==> src/rtl/sobel_pkg.sv <==
// Shared constants and types for the Sobel edge-detection pipeline.
package sobel_pkg;

    localparam int unsigned PIX_W        = 8;
    localparam int unsigned COEF_R       = 77;
    localparam int unsigned COEF_G       = 150;
    localparam int unsigned COEF_B       = 29;
    localparam int unsigned GRAD_W       = 11;
    localparam int unsigned MAG_MAX      = 255;
    localparam int unsigned PIPE_LATENCY = 4;

    typedef logic [PIX_W-1:0]         pix_t;
    typedef logic signed [GRAD_W-1:0] grad_t;

endpackage

==> src/rtl/sobel_line_buffer.sv <==
// One image line of gray pixels as a shift FIFO; dout_o is the pixel pushed DEPTH shifts ago.
module sobel_line_buffer
    import sobel_pkg::*;
#(
    parameter int unsigned DEPTH = 8
) (
    input  logic clk,
    input  logic shift_en_i,
    input  pix_t din_i,
    output pix_t dout_o
);

    // Contents are deliberately not reset; the row counter upstream gates validity.
    pix_t mem_q [DEPTH];

    always_ff @(posedge clk) begin
        if (shift_en_i) begin
            mem_q[0] <= din_i;
            for (int i = 1; i < int'(DEPTH); i++) begin
                mem_q[i] <= mem_q[i-1];
            end
        end
    end

    assign dout_o = mem_q[DEPTH-1];

endmodule

==> src/rtl/sobel_top.sv <==
// Streaming 3x3 Sobel edge detector: RGB -> gray -> window -> |Gx|+|Gy| -> threshold.
module sobel_top
    import sobel_pkg::*;
#(
    parameter int unsigned IMG_WIDTH = 8,
    parameter int unsigned THRESHOLD = 64
) (
    input  logic        clk,
    input  logic        rst_p,
    input  logic        rgb_enable,
    input  logic [23:0] rgb_data_in,
    output logic [23:0] sobel_data_out,
    output logic [7:0]  sobel_mag,
    output logic        sobel_valid
);

    localparam int unsigned      COL_W    = $clog2(IMG_WIDTH);
    localparam logic [COL_W-1:0] COL_LAST = COL_W'(IMG_WIDTH - 1);

    function automatic pix_t rgb_to_gray(input logic [23:0] rgb);
        logic [15:0] acc;
        acc = 16'(COEF_R * 32'(rgb[23:16]) + COEF_G * 32'(rgb[15:8]) + COEF_B * 32'(rgb[7:0]));
        return pix_t'(acc >> 8);
    endfunction

    function automatic grad_t tap121(input pix_t a, input pix_t b, input pix_t c);
        return $signed({3'b000, a}) + $signed({2'b00, b, 1'b0}) + $signed({3'b000, c});
    endfunction

    function automatic logic [GRAD_W-2:0] abs_grad(input grad_t g);
        grad_t n;
        n = g[GRAD_W-1] ? -g : g;
        return (GRAD_W-1)'(n);
    endfunction

    function automatic pix_t sat_mag(input logic [GRAD_W-1:0] sum);
        return (sum > GRAD_W'(MAG_MAX)) ? pix_t'(MAG_MAX) : pix_t'(sum);
    endfunction

    logic [COL_W-1:0] col_q, col_d, col_p1_q;
    logic [1:0]       row_q, row_d, row_p1_q;
    pix_t             gray_p1_q;
    logic             vld_p1_q, vld_p2_q, vld_p3_q, vld_p4_q;
    pix_t             win_q [3][3];
    pix_t             l1_out, l2_out;
    grad_t            gx_d, gy_d, gx_p3_q, gy_p3_q;
    pix_t             mag_d, mag_p4_q;
    logic             win_complete;

    always_comb begin
        col_d = col_q;
        row_d = row_q;
        if (rgb_enable) begin
            if (col_q == COL_LAST) begin
                col_d = '0;
                if (row_q != 2'd2) row_d = row_q + 2'd1;
            end else begin
                col_d = col_q + 1'b1;
            end
        end
    end

    // Stage 1: gray conversion, pixel position tagging, raster counters
    always_ff @(posedge clk or negedge rst_p) begin
        if (!rst_p) begin
            col_q     <= '0;
            row_q     <= '0;
            vld_p1_q  <= 1'b0;
            gray_p1_q <= '0;
            col_p1_q  <= '0;
            row_p1_q  <= '0;
        end else begin
            col_q    <= col_d;
            row_q    <= row_d;
            vld_p1_q <= rgb_enable;
            if (rgb_enable) begin
                gray_p1_q <= rgb_to_gray(rgb_data_in);
                col_p1_q  <= col_q;
                row_p1_q  <= row_q;
            end
        end
    end

    sobel_line_buffer #(.DEPTH(IMG_WIDTH)) u_line1 (
        .clk        (clk),
        .shift_en_i (vld_p1_q),
        .din_i      (gray_p1_q),
        .dout_o     (l1_out)
    );

    sobel_line_buffer #(.DEPTH(IMG_WIDTH)) u_line2 (
        .clk        (clk),
        .shift_en_i (vld_p1_q),
        .din_i      (l1_out),
        .dout_o     (l2_out)
    );

    assign win_complete = (row_p1_q == 2'd2) && (col_p1_q >= COL_W'(2));

    // Stage 2: 3x3 window shift; row 0 is the oldest line
    always_ff @(posedge clk or negedge rst_p) begin
        if (!rst_p) begin
            vld_p2_q <= 1'b0;
            for (int r = 0; r < 3; r++) begin
                for (int c = 0; c < 3; c++) begin
                    win_q[r][c] <= '0;
                end
            end
        end else begin
            vld_p2_q <= vld_p1_q && win_complete;
            if (vld_p1_q) begin
                for (int r = 0; r < 3; r++) begin
                    win_q[r][0] <= win_q[r][1];
                    win_q[r][1] <= win_q[r][2];
                end
                win_q[0][2] <= l2_out;
                win_q[1][2] <= l1_out;
                win_q[2][2] <= gray_p1_q;
            end
        end
    end

    assign gx_d = tap121(win_q[0][2], win_q[1][2], win_q[2][2])
                - tap121(win_q[0][0], win_q[1][0], win_q[2][0]);
    assign gy_d = tap121(win_q[2][0], win_q[2][1], win_q[2][2])
                - tap121(win_q[0][0], win_q[0][1], win_q[0][2]);

    // Stage 3: gradients
    always_ff @(posedge clk or negedge rst_p) begin
        if (!rst_p) begin
            vld_p3_q <= 1'b0;
            gx_p3_q  <= '0;
            gy_p3_q  <= '0;
        end else begin
            vld_p3_q <= vld_p2_q;
            gx_p3_q  <= gx_d;
            gy_p3_q  <= gy_d;
        end
    end

    assign mag_d = sat_mag({1'b0, abs_grad(gx_p3_q)} + {1'b0, abs_grad(gy_p3_q)});

    // Stage 4: clamped magnitude
    always_ff @(posedge clk or negedge rst_p) begin
        if (!rst_p) begin
            vld_p4_q <= 1'b0;
            mag_p4_q <= '0;
        end else begin
            vld_p4_q <= vld_p3_q;
            mag_p4_q <= mag_d;
        end
    end

    // Stage 5: outputs hold their last value across bubbles
    always_ff @(posedge clk or negedge rst_p) begin
        if (!rst_p) begin
            sobel_valid    <= 1'b0;
            sobel_mag      <= '0;
            sobel_data_out <= '0;
        end else begin
            sobel_valid <= vld_p4_q;
            if (vld_p4_q) begin
                sobel_mag      <= mag_p4_q;
                sobel_data_out <= (32'(mag_p4_q) >= THRESHOLD) ? 24'hFFFFFF : 24'h000000;
            end
        end
    end

endmodule

==> config.mk <==
export PLATFORM = asap7
export DESIGN_NAME = sobel_top
export DESIGN_NICKNAME = d
export VERILOG_FILES = /design/src/rtl/sobel_pkg.sv /design/src/rtl/sobel_line_buffer.sv /design/src/rtl/sobel_top.sv
export SDC_FILE = /design/constraint.sdc
export NUM_CORES = 1
export LEC_CHECK = 0
export ABC_CLOCK_PERIOD_IN_PS = 870
export BUFFER_PORTS_ARGS = -buffer_cell BUFx4_ASAP7_75t_R
export CAP_MARGIN = 10
export CORE_MARGIN = 2.5
export CORE_UTILIZATION = 35
export CORNER = TC
export DETAILED_ROUTE_END_ITERATION = 10
export PLACE_DENSITY_LB_ADDON = 0.2
export SLEW_MARGIN = 0
export SYNTH_ARGS = -nofsm -noshare
export SYNTH_HDL_FRONTEND = slang
export SYNTH_SLANG_ARGS = --single-unit
==> constraint.sdc <==
# times in ps, capacitances in fF
create_clock -name clk -period 870 [get_ports clk]
set_input_delay 43.5 -clock clk [delete_from_list [all_inputs] [get_ports clk]]
set_output_delay 43.5 -clock clk [all_outputs]
set_load 5 [all_outputs]
== Word-level counts from Yosys, hierarchy flattened ==
Memory sizes are Yosys's and may differ from the RTL's. A register that Yosys moved wholly into a read port is not among the register bits.
Index checks and enable logic that the tools add are counted.
Cells by class
  $add $sub $neg: 17
  bitwise operators: 0
  shift-type cells: 0
  reductions and logical operators: 4
  divide/modulo/power cells: 0
  order comparisons: 3
  multiplexer cells: 7
  $mul: 3
  equal/unequal tests: 3
Operators with widths (count)
  adder 10 x 8 -> 11 bit: 4
  adder 8 x 9 -> 10 bit: 4
  multiplier 7 x 8 -> 15 bit (first input constant): 2
  two-way mux 24 bit: 1
  subtractor 11 bit: 2
  two-way mux 10 bit: 2
  negator 10 bit: 2
  adder 15 x 16 -> 16 bit: 1
  adder 16 x 13 -> 16 bit: 1
  multiplier 5 x 8 -> 13 bit (first input constant): 1
  adder 10 x 10 -> 11 bit: 1
  > comparator 11 x 8 -> 1 bit (second input constant): 1
  >= comparator 8 x 7 -> 1 bit (second input constant): 1
  two-way mux 8 bit: 1
  adder 3 x 1 -> 3 bit (second input constant): 1
  equality test 3 bit (second input constant): 1
  >= comparator 3 x 2 -> 1 bit (second input constant): 1
  two-way mux 3 bit: 1
  AND reduction 3 bit: 1
  adder 2 x 1 -> 2 bit (second input constant): 1
  equality test 2 bit (second input constant): 1
  logical AND 1 bit: 2
  two-way mux 1 bit: 2
  inequality test 2 bit (second input constant): 1
  logical NOT 1 bit: 1
Word-level totals
  bits in latches: 0
  input port bits: 27
  memory bits (writable): 128
  memories: 2
  bits in registers: 149
  output and inout bits: 33
  word-level logic and storage cells: 62
  bits in read-only memories: 0
Memory list
  u_line1.mem_q: depth 8, width 8, rd ports 8, clocked after memory_dff 0, write ports 8, line sobel_line_buffer.sv:14  | pix_t mem_q [DEPTH];
  u_line2.mem_q: depth 8, width 8, rd ports 8, clocked after memory_dff 1, write ports 8, line sobel_line_buffer.sv:14

== Longest topological paths before layout ==
Gate-level depths: netlist of the first run.
  depth in word-level cells: 5
  mapped depth: 24
  depth with buffers taken out: 23

== Cells and area by module ==
Synthesis of the first run repeated with hierarchy kept, for this count alone.
Second synthesis, totals
  cells, all modules: 1601
  area, all modules: 220.260 µm²
Modules (own cells, without submodules)
  sobel_top: cells each 1061, instances 1, area each 149.110 µm², seq. area each 50.039 µm²
  sobel_line_buffer: cells each 270, instances 2, area each 35.575 µm², seq. area each 18.662 µm²

== Worst setup path after synthesis of the first run ==
OpenSTA, ideal clock, no wires.
  path kind: input to register
  start point: input rgb_data_in[11]
  end point: register gray_p1_q[6]
  stages on the path: 23
  slack: 17.9 ps
  library setup time: 19.6 ps
  data arrival time: 832.6 ps
  buffers on the path: 1
  required time: 850.4 ps
  cell sequence: BUFx6f > INVx1 > FAx1 > XOR2x2 > FAx1 > INVx1 > FAx1 > INVx1 > FAx1 > INVx1 > FAx1 > XOR2x2 > FAx1 > INVx1 > FAx1 > OR2x4 > OA211x2 > OR5x1 > MAJx2 > AO211x2 > AOI211x1 > OR5x1 > OA211x2
On the way
  cells in the longest elaborated chain, start to end: 3
RTL lines
  start: declaration: line sobel_top.sv:11  | input logic [23:0] rgb_data_in,
  multiplier 7 x 8 -> 15 bit: line sobel_top.sv:22  | acc = 16'(COEF_R * 32'(rgb[23:16]) + COEF_G * 32'(rgb[15:8]) + COEF_B * 32'(rgb[7:0]));
  adder 15 x 16 -> 16 bit: line sobel_top.sv:22
  adder 16 x 13 -> 16 bit: line sobel_top.sv:22
  end signal: assignment: line sobel_top.sv:77  | gray_p1_q <= rgb_to_gray(rgb_data_in);
  end: declaration: line sobel_top.sv:42  | pix_t gray_p1_q;
No other way between the ends.
A chain may end at the register's enable or synchronous reset.

== Worst setup path after layout of the first run ==
  start point: input rgb_data_in[8]
  end point: register gray_p1_q[6]
The elaborated chain is that of the path after synthesis.

==> results.json, run 1 <==
{
  "ctsHtreeMaxLevel": 1,
  "critPathSlowestCell": "FAx1",
  "grt_pass1_vias": 11118,
  "crit_chain": "BUFx4 > BUFx3 > INVx2 > FAx1 > INVx1 > OR3x2 > FAx1 > XNOR2x2 > XNOR2x2 > FAx1 > FAx1 > INVx1 > FAx1 > INVx1 > FAx1 > MAJx2 > BUFx3 > AOI211x1 > OA21x2 > OR5x1 > OA211x2",
  "critical-path-max-stage-delay_ps": 96,
  "num_rows": 90,
  "status": "finished clean",
  "finalNetCount": 1776,
  "nFillCells": 2881,
  "cts_max_path_buffers": 3,
  "fmaxAchievable_mhz": 1233,
  "power_density_nw_per_um2": 10470,
  "setup_violations": 0,
  "tns_ps": 0,
  "num_antenna_cells": 0,
  "regArea_um2": 87.36,
  "clkLatencyLatePin_ps": 85,
  "ys_warn_count": 1,
  "vias": 11301,
  "synth_top_flop_cell": "DFFASRHQNx1",
  "max_cap_violations": 0,
  "synth_area_leaders": "DFFASRHQNx1 (23%), DFFHQNx1 (18%), FAx1 (12%)",
  "core_area_um2": 598.4,
  "cts_inserted_buffers": 16,
  "dpl_cell_area_um2": 225.5,
  "m4_usage": 0.01030,
  "wl_um": 3111,
  "die_w_um": 29.68,
  "cts_resized": 0,
  "slew_headroom": 0.3855,
  "fin_area_um2": 233.6,
  "clkTransAtPathRegs_ps": 15,
  "cts_sinks": 260,
  "critPathArrivalTime_ps": 886,
  "synth_area_per_cell_um2": 0.1448,
  "avgRoutedWirePerCell_um": 1.717,
  "tritoncts": "built",
  "drtPass1Iterations": 4,
  "synth.most_common_cell": "INVx1",
  "ir_drop_v": 0.004016,
  "skew_ps": 7.493,
  "netlist_instances": 1472,
  "cp-end-kind": "flop",
  "drcViolationCount": 0,
  "whs_ps": 17.80,
  "m2_usage": 0.09963,
  "synth_top_area_frac": 0.2348,
  "yosysTopAreaCell": "DFFASRHQNx1",
  "grt_use_total": 0.04339,
  "hp-class": "in2async",
  "grt_max_degree": 166,
  "io_pins": 60,
  "synth_commonest_cells": "INVx1 (242), NAND2x1 (156), OA21x2 (138)",
  "areaGrowthSynthToFinish_pct": 9.611,
  "tightest_slew_ps": 196.6,
  "cp_max_fo": 8,
  "drt_iter0_drc": 321,
  "ant_nets": 0,
  "place_congestion": 0.5285,
  "worstSetupPathType": "in2reg",
  "portBuffers": 59,
  "dp_hpwl_um": 2324,
  "rsz0062_at_grt": "false",
  "grt_pass1_wl_um": 5333,
  "power_mw": 2.446,
  "cp.required_ps": 945,
  "overflow": 0,
  "crit_top_cell": "FAx1",
  "finalCritPeriodShare": 0.9324,
  "yosysSeqAreaShare": 0.4099,
  "avgViaCountPerCell": 6.237,
  "synth_area_um2": 213.1,
  "hold_viol": 0,
  "die_h_um": 29.68,
  "min_period_ps": 811.2,
  "synth_seq_cells": 260,
  "finalCoreUtilization": 0.3904,
  "slew_viol_final": 0,
  "cts-root-buf": "BUFx8",
  "async_reset_ff_frac": 0.5077,
  "grt.busiest_layer": "M2",
  "p_leak_nw": 171.8,
  "yosysUniqueCellTypes": 45,
  "multi_input_area_um2": 108.3,
  "start_kind": "primary input",
  "initial_core_util": 0.3562,
  "grt_use_m3": 0.09168,
  "fp.dieArea_um2": 880.7,
  "layout-drive-gt1-share": 0.3162
}
-- worst max-delay path: cells and delay by family --
kind | cells | cell delay, ps
buffers and inverters | 7 | 144
adders and majority gates | 7 | 440
xor gates and xnor gates | 2 | 81
and+or+nand+nor | 2 | 88
AOI/OAI and AO/OA | 3 | 85
-- per-layer routing --
| layer | share of wire | vias up | routed length [um] |
|---|---|---|---|
| M2 | 0.41 | 6578 | 1291 |
| M1 | - | 4408 | - |
| M3 | 0.51 | 261 | 1598 |
| M7 | 0 | - | 0 |
| M4 | 0.052 | 54 | 163 |
| M5 | 0.019 | 0 | 58 |
| M6 | 0 | 0 | 0 |
-- per-stage QoR --
step	setup slack (ps)	cells
after floorplan	17.86	1603
after CTS	53.14	1811
final	58.85	1812
after global routing	22.89	1812
after global placement	-28.20	1778
after detailed placement	-34.60	1778
-- repair_timing --
item,in CTS,in global routing
endpoints found under the setup margin,0,0
hold endpoints to repair,36,0
hold buffers,5,0
setup buffers,0,0
-- cell families after synthesis --
family / synth area share
buffers and inverters: 0.08188
AND/OR/NAND/NOR: 0.1378
AO/OA/AOI/OAI: 0.1454
flip-flops: 0.4099
adder cells (fa/ha/maj): 0.1401
XOR/XNOR: 0.08475
other: 0.0002052
-- area by class of cell --
| class | instances | area share |
|---|---|---|
| multi-input combinational | 881 | 0.4635 |
| sequential | 260 | 0.3739 |
| inverter | 246 | 0.04668 |
| timing repair buffer | 85 | 0.03744 |
| clock buffer | 23 | 0.02815 |
| tie | 132 | 0.02471 |
| tap | 180 | 0.02247 |
| clock inverter | 5 | 0.003120 |
-- state kept, by name, indices dropped and copies added, names as in the netlist, 2 cells and up --
register	count
sobel_mag	8
row_q	2
u_line1.mem_q	64
mag_p4_q	8
row_p1_q	2
gx_p3_q	10
u_line2.mem_q	64
win_q	72
gy_p3_q	11
gray_p1_q	8
col_q	3
col_p1_q	2
-- layout by cell type, fill, tap and decap left out, types with 27 or more instances in the layout --
cell / netlist / layout
DFFHQNx1: 128 / 128
NAND2x1: 156 / 156
TIEHIx1: 1 / 132
OA21x2: 138 / 138
AND2x2: 90 / 90
XNOR2x2: 66 / 66
INVx1: 242 / 241
DFFASRHQNx1: 132 / 132
AOI21x1: 84 / 84
FAx1: 127 / 127
BUFx4: 0 / 59
AO21x1: 27 / 27
XOR2x2: 39 / 39
MAJx2: 30 / 30
-- power breakdown --
| part | switching [mW] | leakage, nW | internal [mW] |
|---|---|---|---|
| Combinational | 0.721 | 107 | 0.811 |
| Clock | 0.128 | 11.0 | 0.164 |
| Sequential | 0.0861 | 53.8 | 0.535 |
| Total | 0.935 | 172 | 1.51 |
-- worst paths after layout --
| kind | from | end | slack (ps) | depth (start not counted) |
|---|---|---|---|---|
| max | rgb_data_in[8] | gray_p1_q[6] | 59 | 21 |
| min | rst_p | mag_p4_q[6] | 18 | 3 |
| max reg2reg | win_q[2] | gy_p3_q[8] | 208 | 16 |
| min reg2reg | vld_p3_q | vld_p4_q | 45 | 1 |
| max in group asynchronous | rst_p | row_p1_q[1] | 693 | 4 |
| min in group clk | rgb_enable | row_p1_q[0] | 20 | 4 |
(Power assumes the default switching activity.)
==> inputs of run 2 (changes only) <==
--- a/config.mk
+++ b/config.mk
@@ -6,12 +6,12 @@
 export NUM_CORES = 1
 export LEC_CHECK = 0
 export ABC_CLOCK_PERIOD_IN_PS = 870
-export BUFFER_PORTS_ARGS = -buffer_cell BUFx4_ASAP7_75t_R
 export CAP_MARGIN = 10
 export CORE_MARGIN = 2.5
 export CORE_UTILIZATION = 35
 export CORNER = TC
 export DETAILED_ROUTE_END_ITERATION = 10
+export DONT_BUFFER_PORTS = 1
 export PLACE_DENSITY_LB_ADDON = 0.2
 export SLEW_MARGIN = 0
 export SYNTH_ARGS = -nofsm -noshare
==> run 2 against run 1 <==
Against the previous run: the flow now finishes with violations (negative hold slack); routed wire length decreased by 3.8%; critical path depth fell by 2; via count fell by 2.1%; sequential power about the same; cell area down 3.4%; combinational power about the same; cell count down 3.9%; count of clock-buffer cells in the layout decreased by 3; total power shrank 2.7%; highest routed layer unchanged; first-iteration DRC count rose by 13%; sequential share of layout area grew 1.3 points; global-route usage decreased by 0.15 points.
==> results.json, run 2 (synthesis gave the netlist of run 1 again) <==
{
  "tritoncts": "built",
  "grt_pass1_vias": 10744,
  "hold_viol": 4,
  "core_area_um2": 598.4,
  "power_density_nw_per_um2": 10540,
  "start_kind": "primary input",
  "vias": 11061,
  "clkPwrFrac": 0.111,
  "max_cap_violations": 0,
  "cts_inserted_buffers": 16,
  "worst-r2r-setup-slack_ps": 208,
  "grt_max_degree": 156,
  "die_w_um": 29.68,
  "nFillCells": 2887,
  "drt_iter0_drc": 363,
  "fp.dieArea_um2": 880.7,
  "areaGrowthSynthToFinish_pct": 5.917,
  "status": "complete, but fails checks",
  "whs_ps": -4.293,
  "clkTransAtPathRegs_ps": 16,
  "pre_cts_ws_ps": -4.794,
  "cts_setup_buffers": 0,
  "crit_top_cell": "FAx1",
  "setup_violations": 0,
  "drtPass1Iterations": 4,
  "crit_chain": "INVx1 > BUFx3 > FAx1 > INVx1 > OR3x2 > FAx1 > XNOR2x2 > XNOR2x2 > FAx1 > FAx1 > INVx1 > FAx1 > INVx1 > FAx1 > MAJx2 > AO211x2 > AOI211x1 > OR5x1 > OA211x2",
  "num_antenna_cells": 0,
  "slew_headroom": 0.02467,
  "tns_ps": 0,
  "grt_pass1_wl_um": 5175,
  "switching_share": 0.3863,
  "clkLatencyLatePin_ps": 86,
  "fmaxAchievable_mhz": 1272,
  "cp_max_fo": 13,
  "multi_input_area_um2": 108.3,
  "cp.required_ps": 944,
  "ant_nets": 0,
  "dp_hpwl_um": 2188,
  "finalNetCount": 1707,
  "finalCoreUtilization": 0.3773,
  "skew_ps": 8.959,
  "final_common_cell": "INVx1",
  "critPathSlowestCell": "FAx1",
  "cts_max_path_buffers": 3,
  "avgRoutedWirePerCell_um": 1.718,
  "path_delay_family": "adder cells",
  "pwr-share-comb": 0.628,
  "violations": "negative hold slack",
  "path_buf_inv": 5,
  "p_leak_nw": 158.3,
  "num_rows": 90,
  "dpl_cell_area_um2": 218.5,
  "io_pins": 60,
  "most-common-layout-cells": "INVx1 (241), NAND2x1 (156), OA21x2 (138), DFFASRHQNx1 (132), TIEHIx1 (132)",
  "fin_area_um2": 225.8,
  "cts-root-buf": "BUFx8",
  "initial_core_util": 0.3562,
  "ir_drop_v": 0.003945,
  "die_h_um": 29.68,
  "layout-drive-gt1-share": 0.2855,
  "seqPwrFrac": 0.261,
  "p_switching_mw": 0.9194,
  "portBuffers": 0,
  "rsz0062_at_grt": "false",
  "overflow": 0,
  "critPathArrivalTime_ps": 860,
  "grt_use_total": 0.04190,
  "avgViaCountPerCell": 6.350,
  "critical-path-max-stage-delay_ps": 95,
  "top_register": "win_q",
  "min_period_ps": 785.9,
  "cts_sinks": 260,
  "worstSetupPathType": "in2reg",
  "largest_reg_flops": 72,
  "tightest_slew_ps": 312.1,
  "ctsHtreeMaxLevel": 1,
  "wl_um": 2992,
  "reg.largest.list": "win_q x72, u_line1.mem_q x64, u_line2.mem_q x64",
  "final_cells": 1742,
  "place_inst": 1706,
  "cp-end-kind": "flop",
  "layout_setup_ws_ps": 84.07,
  "place_congestion": 0.5208,
  "regArea_um2": 87.36,
  "drcViolationCount": 0,
  "internal_power_mw": 1.461,
  "slew_viol_final": 0,
  "finalCritPeriodShare": 0.9034,
  "hp-class": "in2async"
}
==> run 2: cell types whose count changed in the layout (fill, tap and decap cells not counted), sizes merged <==
cell and change:
BUF -72, CKINVDC -1, INV +3
==> run 2: area by class of cell <==
cell class | instances | share of cell area
tie cells | 132 | 0.02557
multi-input cells | 881 | 0.4797
repair buffers | 16 | 0.008719
clock inverters | 7 | 0.002325
inverters | 246 | 0.04850
clock buffers | 20 | 0.02499
well taps | 180 | 0.02325
flip-flops and latches | 260 | 0.3870
==> run 2: per-layer routing <==
layer / GRT usage / routed length [um] / vias to the layer above / share of wire
M6: 0 / 0 / 0 / 0
M7: 0 / 0 / - / 0
M5: 0.007607 / 51 / 0 / 0.017
M1: - / - / 4274 / -
M4: 0.01272 / 215 / 60 / 0.072
M3: 0.08469 / 1479 / 283 / 0.49
M2: 0.09857 / 1246 / 6444 / 0.42
==> run 2: worst paths after layout <==
kind                                           from                   to  depth (start not counted)
worst max-delay path                rgb_data_in[11]         gray_p1_q[6]                         19
worst min-delay path                          rst_p         sobel_mag[6]                          3
worst max register to register             win_q[2]           gy_p3_q[8]                         16
worst min register to register  u_line2.mem_q[6][7]  u_line2.mem_q[7][7]                          1
max in group asynchronous                     rst_p         gray_p1_q[7]                          3
min in group clk                    rgb_data_in[15]         gray_p1_q[7]                          3
==> run 2: power groups by stage <==
| stage | registers, mW | logic [mW] | clock network (mW) |
|---|---|---|---|
| after global routing | 0.629 | 1.59 | 0.281 |
| after CTS | 0.624 | 1.52 | 0.271 |
| after floorplan | 0.617 | 1.42 | 0 |
| after global placement | 0.633 | 1.50 | 0 |
| after detailed placement | 0.634 | 1.51 | 0 |
| final | 0.621 | 1.50 | 0.264 |
==> run 2: worst register-to-register path, stage delays in order, from the launching register on <==
cell	delay (ps)
DFFASRHQNx1	91
FAx1	66
INVx1	20
FAx1	67
FAx1	54
INVx1	19
FAx1	26
INVx1	19
FAx1	40
MAJx2	40
MAJx2	24
INVx1	11
FAx1	31
INVx1	20
FAx1	36
XNOR2x2	45
XNOR2x2	28
==> run 2: through the flow <==
stage | total power [mW] | hold slack (ps)
after floorplan | 2.042 | 22.34
after global placement | 2.132 | 29.40
after detailed placement | 2.142 | 29.12
after CTS | 2.409 | 0.2353
after global routing | 2.498 | 8.213
final | 2.380 | -4.293
==> run 2: repair_timing <==
item / CTS / global route
endpoints found under the hold margin: 145 / 5
hold buffers: 7 / 1
endpoints found under the setup margin: 0 / 0
==> inputs of run 3 (changes only) <==
--- a/config.mk
+++ b/config.mk
@@ -7,12 +7,13 @@
 export LEC_CHECK = 0
 export ABC_CLOCK_PERIOD_IN_PS = 870
 export CAP_MARGIN = 10
-export CORE_MARGIN = 2.5
 export CORE_UTILIZATION = 35
 export CORNER = TC
 export DETAILED_ROUTE_END_ITERATION = 10
 export DONT_BUFFER_PORTS = 1
 export PLACE_DENSITY_LB_ADDON = 0.2
+export RECOVER_POWER = 100
+export REMOVE_ABC_BUFFERS = 1
 export SLEW_MARGIN = 0
 export SYNTH_ARGS = -nofsm -noshare
 export SYNTH_HDL_FRONTEND = slang
==> run 3 against run 2 <==
Against the previous run: the run ends with max-capacitance violations, max-slew violations unresolved; register-to-register slack got worse by 130 ps; combinational power about the same; total power up 0.36%; cell area fell by 0.12%; critical path depth did not move; setup slack worse by 2.2 ps; clock power increased by 5%; first-iteration DRC count decreased by 12%; count of clock-buffer cells in the layout increased by 2; worst hold slack improved by 6.8 ps; largest power group unchanged; highest routed layer unchanged.
==> results.json, run 3 (synthesis gave the netlist of run 1 again) <==
{
  "nFillCells": 2843,
  "fmaxAchievable_mhz": 1269,
  "ant_nets": 0,
  "tritoncts": "built",
  "power_density_nw_per_um2": 10590,
  "rsz0062_at_grt": "false",
  "hp-class": "in2reg",
  "grt_use_total": 0.05165,
  "holdPathStages": 2,
  "num_antenna_cells": 0,
  "clkPwrFrac": 0.116,
  "setup_violations": 0,
  "pre_cts_ws_ps": -1.964,
  "wl_m3_um": 1484,
  "hold_end": "vld_p1_q",
  "worstReg2RegStart": "vld_p1_q",
  "wl_m2_um": 1213,
  "p_switching_mw": 0.9193,
  "place_inst": 1708,
  "skew_ps": 8.438,
  "drt_iter0_drc": 319,
  "clkTransAtPathRegs_ps": 17,
  "ctsHtreeMaxLevel": 1,
  "portBuffers": 0,
  "overflow": 0,
  "vias": 10886,
  "p_leak_nw": 157.3,
  "pwr-share-comb": 0.624,
  "cp_max_fo": 13,
  "max_cap_violations": 4,
  "avgViaCountPerCell": 6.246,
  "ir_drop_v": 0.003351,
  "reg.largest.list": "win_q x72, u_line1.mem_q x64, u_line2.mem_q x64",
  "grt_max_degree": 128,
  "regArea_um2": 87.36,
  "core_area_um2": 605.0,
  "cts-root-buf": "BUFx8",
  "min_period_ps": 788.2,
  "die_w_um": 26.68,
  "grt.busiest_layer": "M2",
  "layout-drive-gt1-share": 0.2844,
  "wl_m4_um": 158,
  "m4_usage": 0.01287,
  "hold_viol": 0,
  "cts_inserted_buffers": 16,
  "areaGrowthSynthToFinish_pct": 5.787,
  "slew_viol_final": 349,
  "avgRoutedWirePerCell_um": 1.664,
  "start_kind": "primary input",
  "cts_sinks": 260,
  "wl_um": 2900,
  "critPathArrivalTime_ps": 861,
  "tightest_slew_ps": 815.7,
  "place_congestion": 0.5269,
  "grt_pass1_wl_um": 5039,
  "final_cells": 1743,
  "r2r-end": "u_line2.mem_q[0][0]",
  "final_common_cell": "INVx1",
  "rr_worst_depth": 4,
  "hp-start": "rgb_enable",
  "largest_reg_flops": 72,
  "grt_pass1_vias": 10722,
  "cts_setup_buffers": 0,
  "whs_ps": 2.520,
  "finalCritPeriodShare": 0.9059,
  "cp-end-kind": "flop",
  "finalNetCount": 1705,
  "most-common-layout-cells": "INVx1 (242), NAND2x1 (156), OA21x2 (138), DFFASRHQNx1 (132), TIEHIx1 (132)",
  "grt_use_m3": 0.1073,
  "clkLatencyLatePin_ps": 86,
  "worst-r2r-setup-slack_ps": 83,
  "status": "complete, but fails checks",
  "switching_share": 0.3848,
  "drcViolationCount": 0,
  "layout_setup_ws_ps": 81.83,
  "slew_headroom": -1.549,
  "multi_input_area_um2": 108.3,
  "internal_power_mw": 1.469,
  "cts_max_path_buffers": 3,
  "worstSetupPathType": "in2reg",
  "die_h_um": 26.68,
  "top_register": "win_q",
  "initial_core_util": 0.3523,
  "m2_usage": 0.1223,
  "num_rows": 91,
  "fp.dieArea_um2": 711.7,
  "seqPwrFrac": 0.260,
  "io_pins": 60,
  "cp.required_ps": 943,
  "hold_buffers": 7,
  "dp_hpwl_um": 2089,
  "violations": "max-capacitance violations, max-slew violations",
  "drtPass1Iterations": 4
}
run 3: area by class of cell:
cell class | count | area share
Tap cell | 182 | 0.02354
Timing Repair Buffer | 14 | 0.004979
Tie cell | 132 | 0.02561
Inverter | 246 | 0.04817
Multi-Input combinational cell | 881 | 0.4802
Clock buffer | 22 | 0.02638
Sequential cell | 260 | 0.3875
Clock inverter | 6 | 0.003621
run 3: through the flow:
stage	total power, mW	setup TNS, ps	area, um2	util
detailed placement	2.135	-1.964	218.4	0.3610
finish	2.389	0	225.5	0.3727
CTS	2.415	0	225.8	0.3732
floorplan	2.037	-174087	212.3	-
global placement	2.126	-0.4541	218.4	0.3610
global route	2.502	0	225.5	0.3727
run 3: worst max-delay path: stages:
cell	delay, ps
INVx1	14
BUFx2	28
FAx1	76
INVx1	17
OR3x2	42
FAx1	96
XNOR2x2	45
XNOR2x2	37
FAx1	59
FAx1	52
INVx1	20
FAx1	41
INVx1	19
FAx1	67
MAJx2	49
AO211x2	34
AOI211x1	33
OR5x1	50
OA211x2	36
run 3: worst max-delay path by stage:
stage / start / endpoint / cells after the start
after floorplan: vld_p1_q / win_q[0] / 3
after global placement: rgb_data_in[11] / gray_p1_q[6] / 19
after detailed placement: rgb_data_in[11] / gray_p1_q[6] / 19
after CTS: rgb_data_in[11] / gray_p1_q[6] / 19
after global routing: vld_p1_q / win_q[24] / 4
final: rgb_data_in[11] / gray_p1_q[6] / 19
run 3: power by group through the flow:
stage | sequential (mW) | clock [mW] | combinational [mW]
finish | 0.621 | 0.277 | 1.49
global route | 0.629 | 0.294 | 1.58
CTS | 0.623 | 0.284 | 1.51
detailed placement | 0.634 | 0 | 1.50
global placement | 0.633 | 0 | 1.49
floorplan | 0.626 | 0 | 1.41
run 3: metal layers:
metal  up-vias  share of wire
M1        4266              -
M6           0              0
M7           -              0
M2        6361           0.42
M5           0          0.015
M3         235           0.51
M4          24          0.054
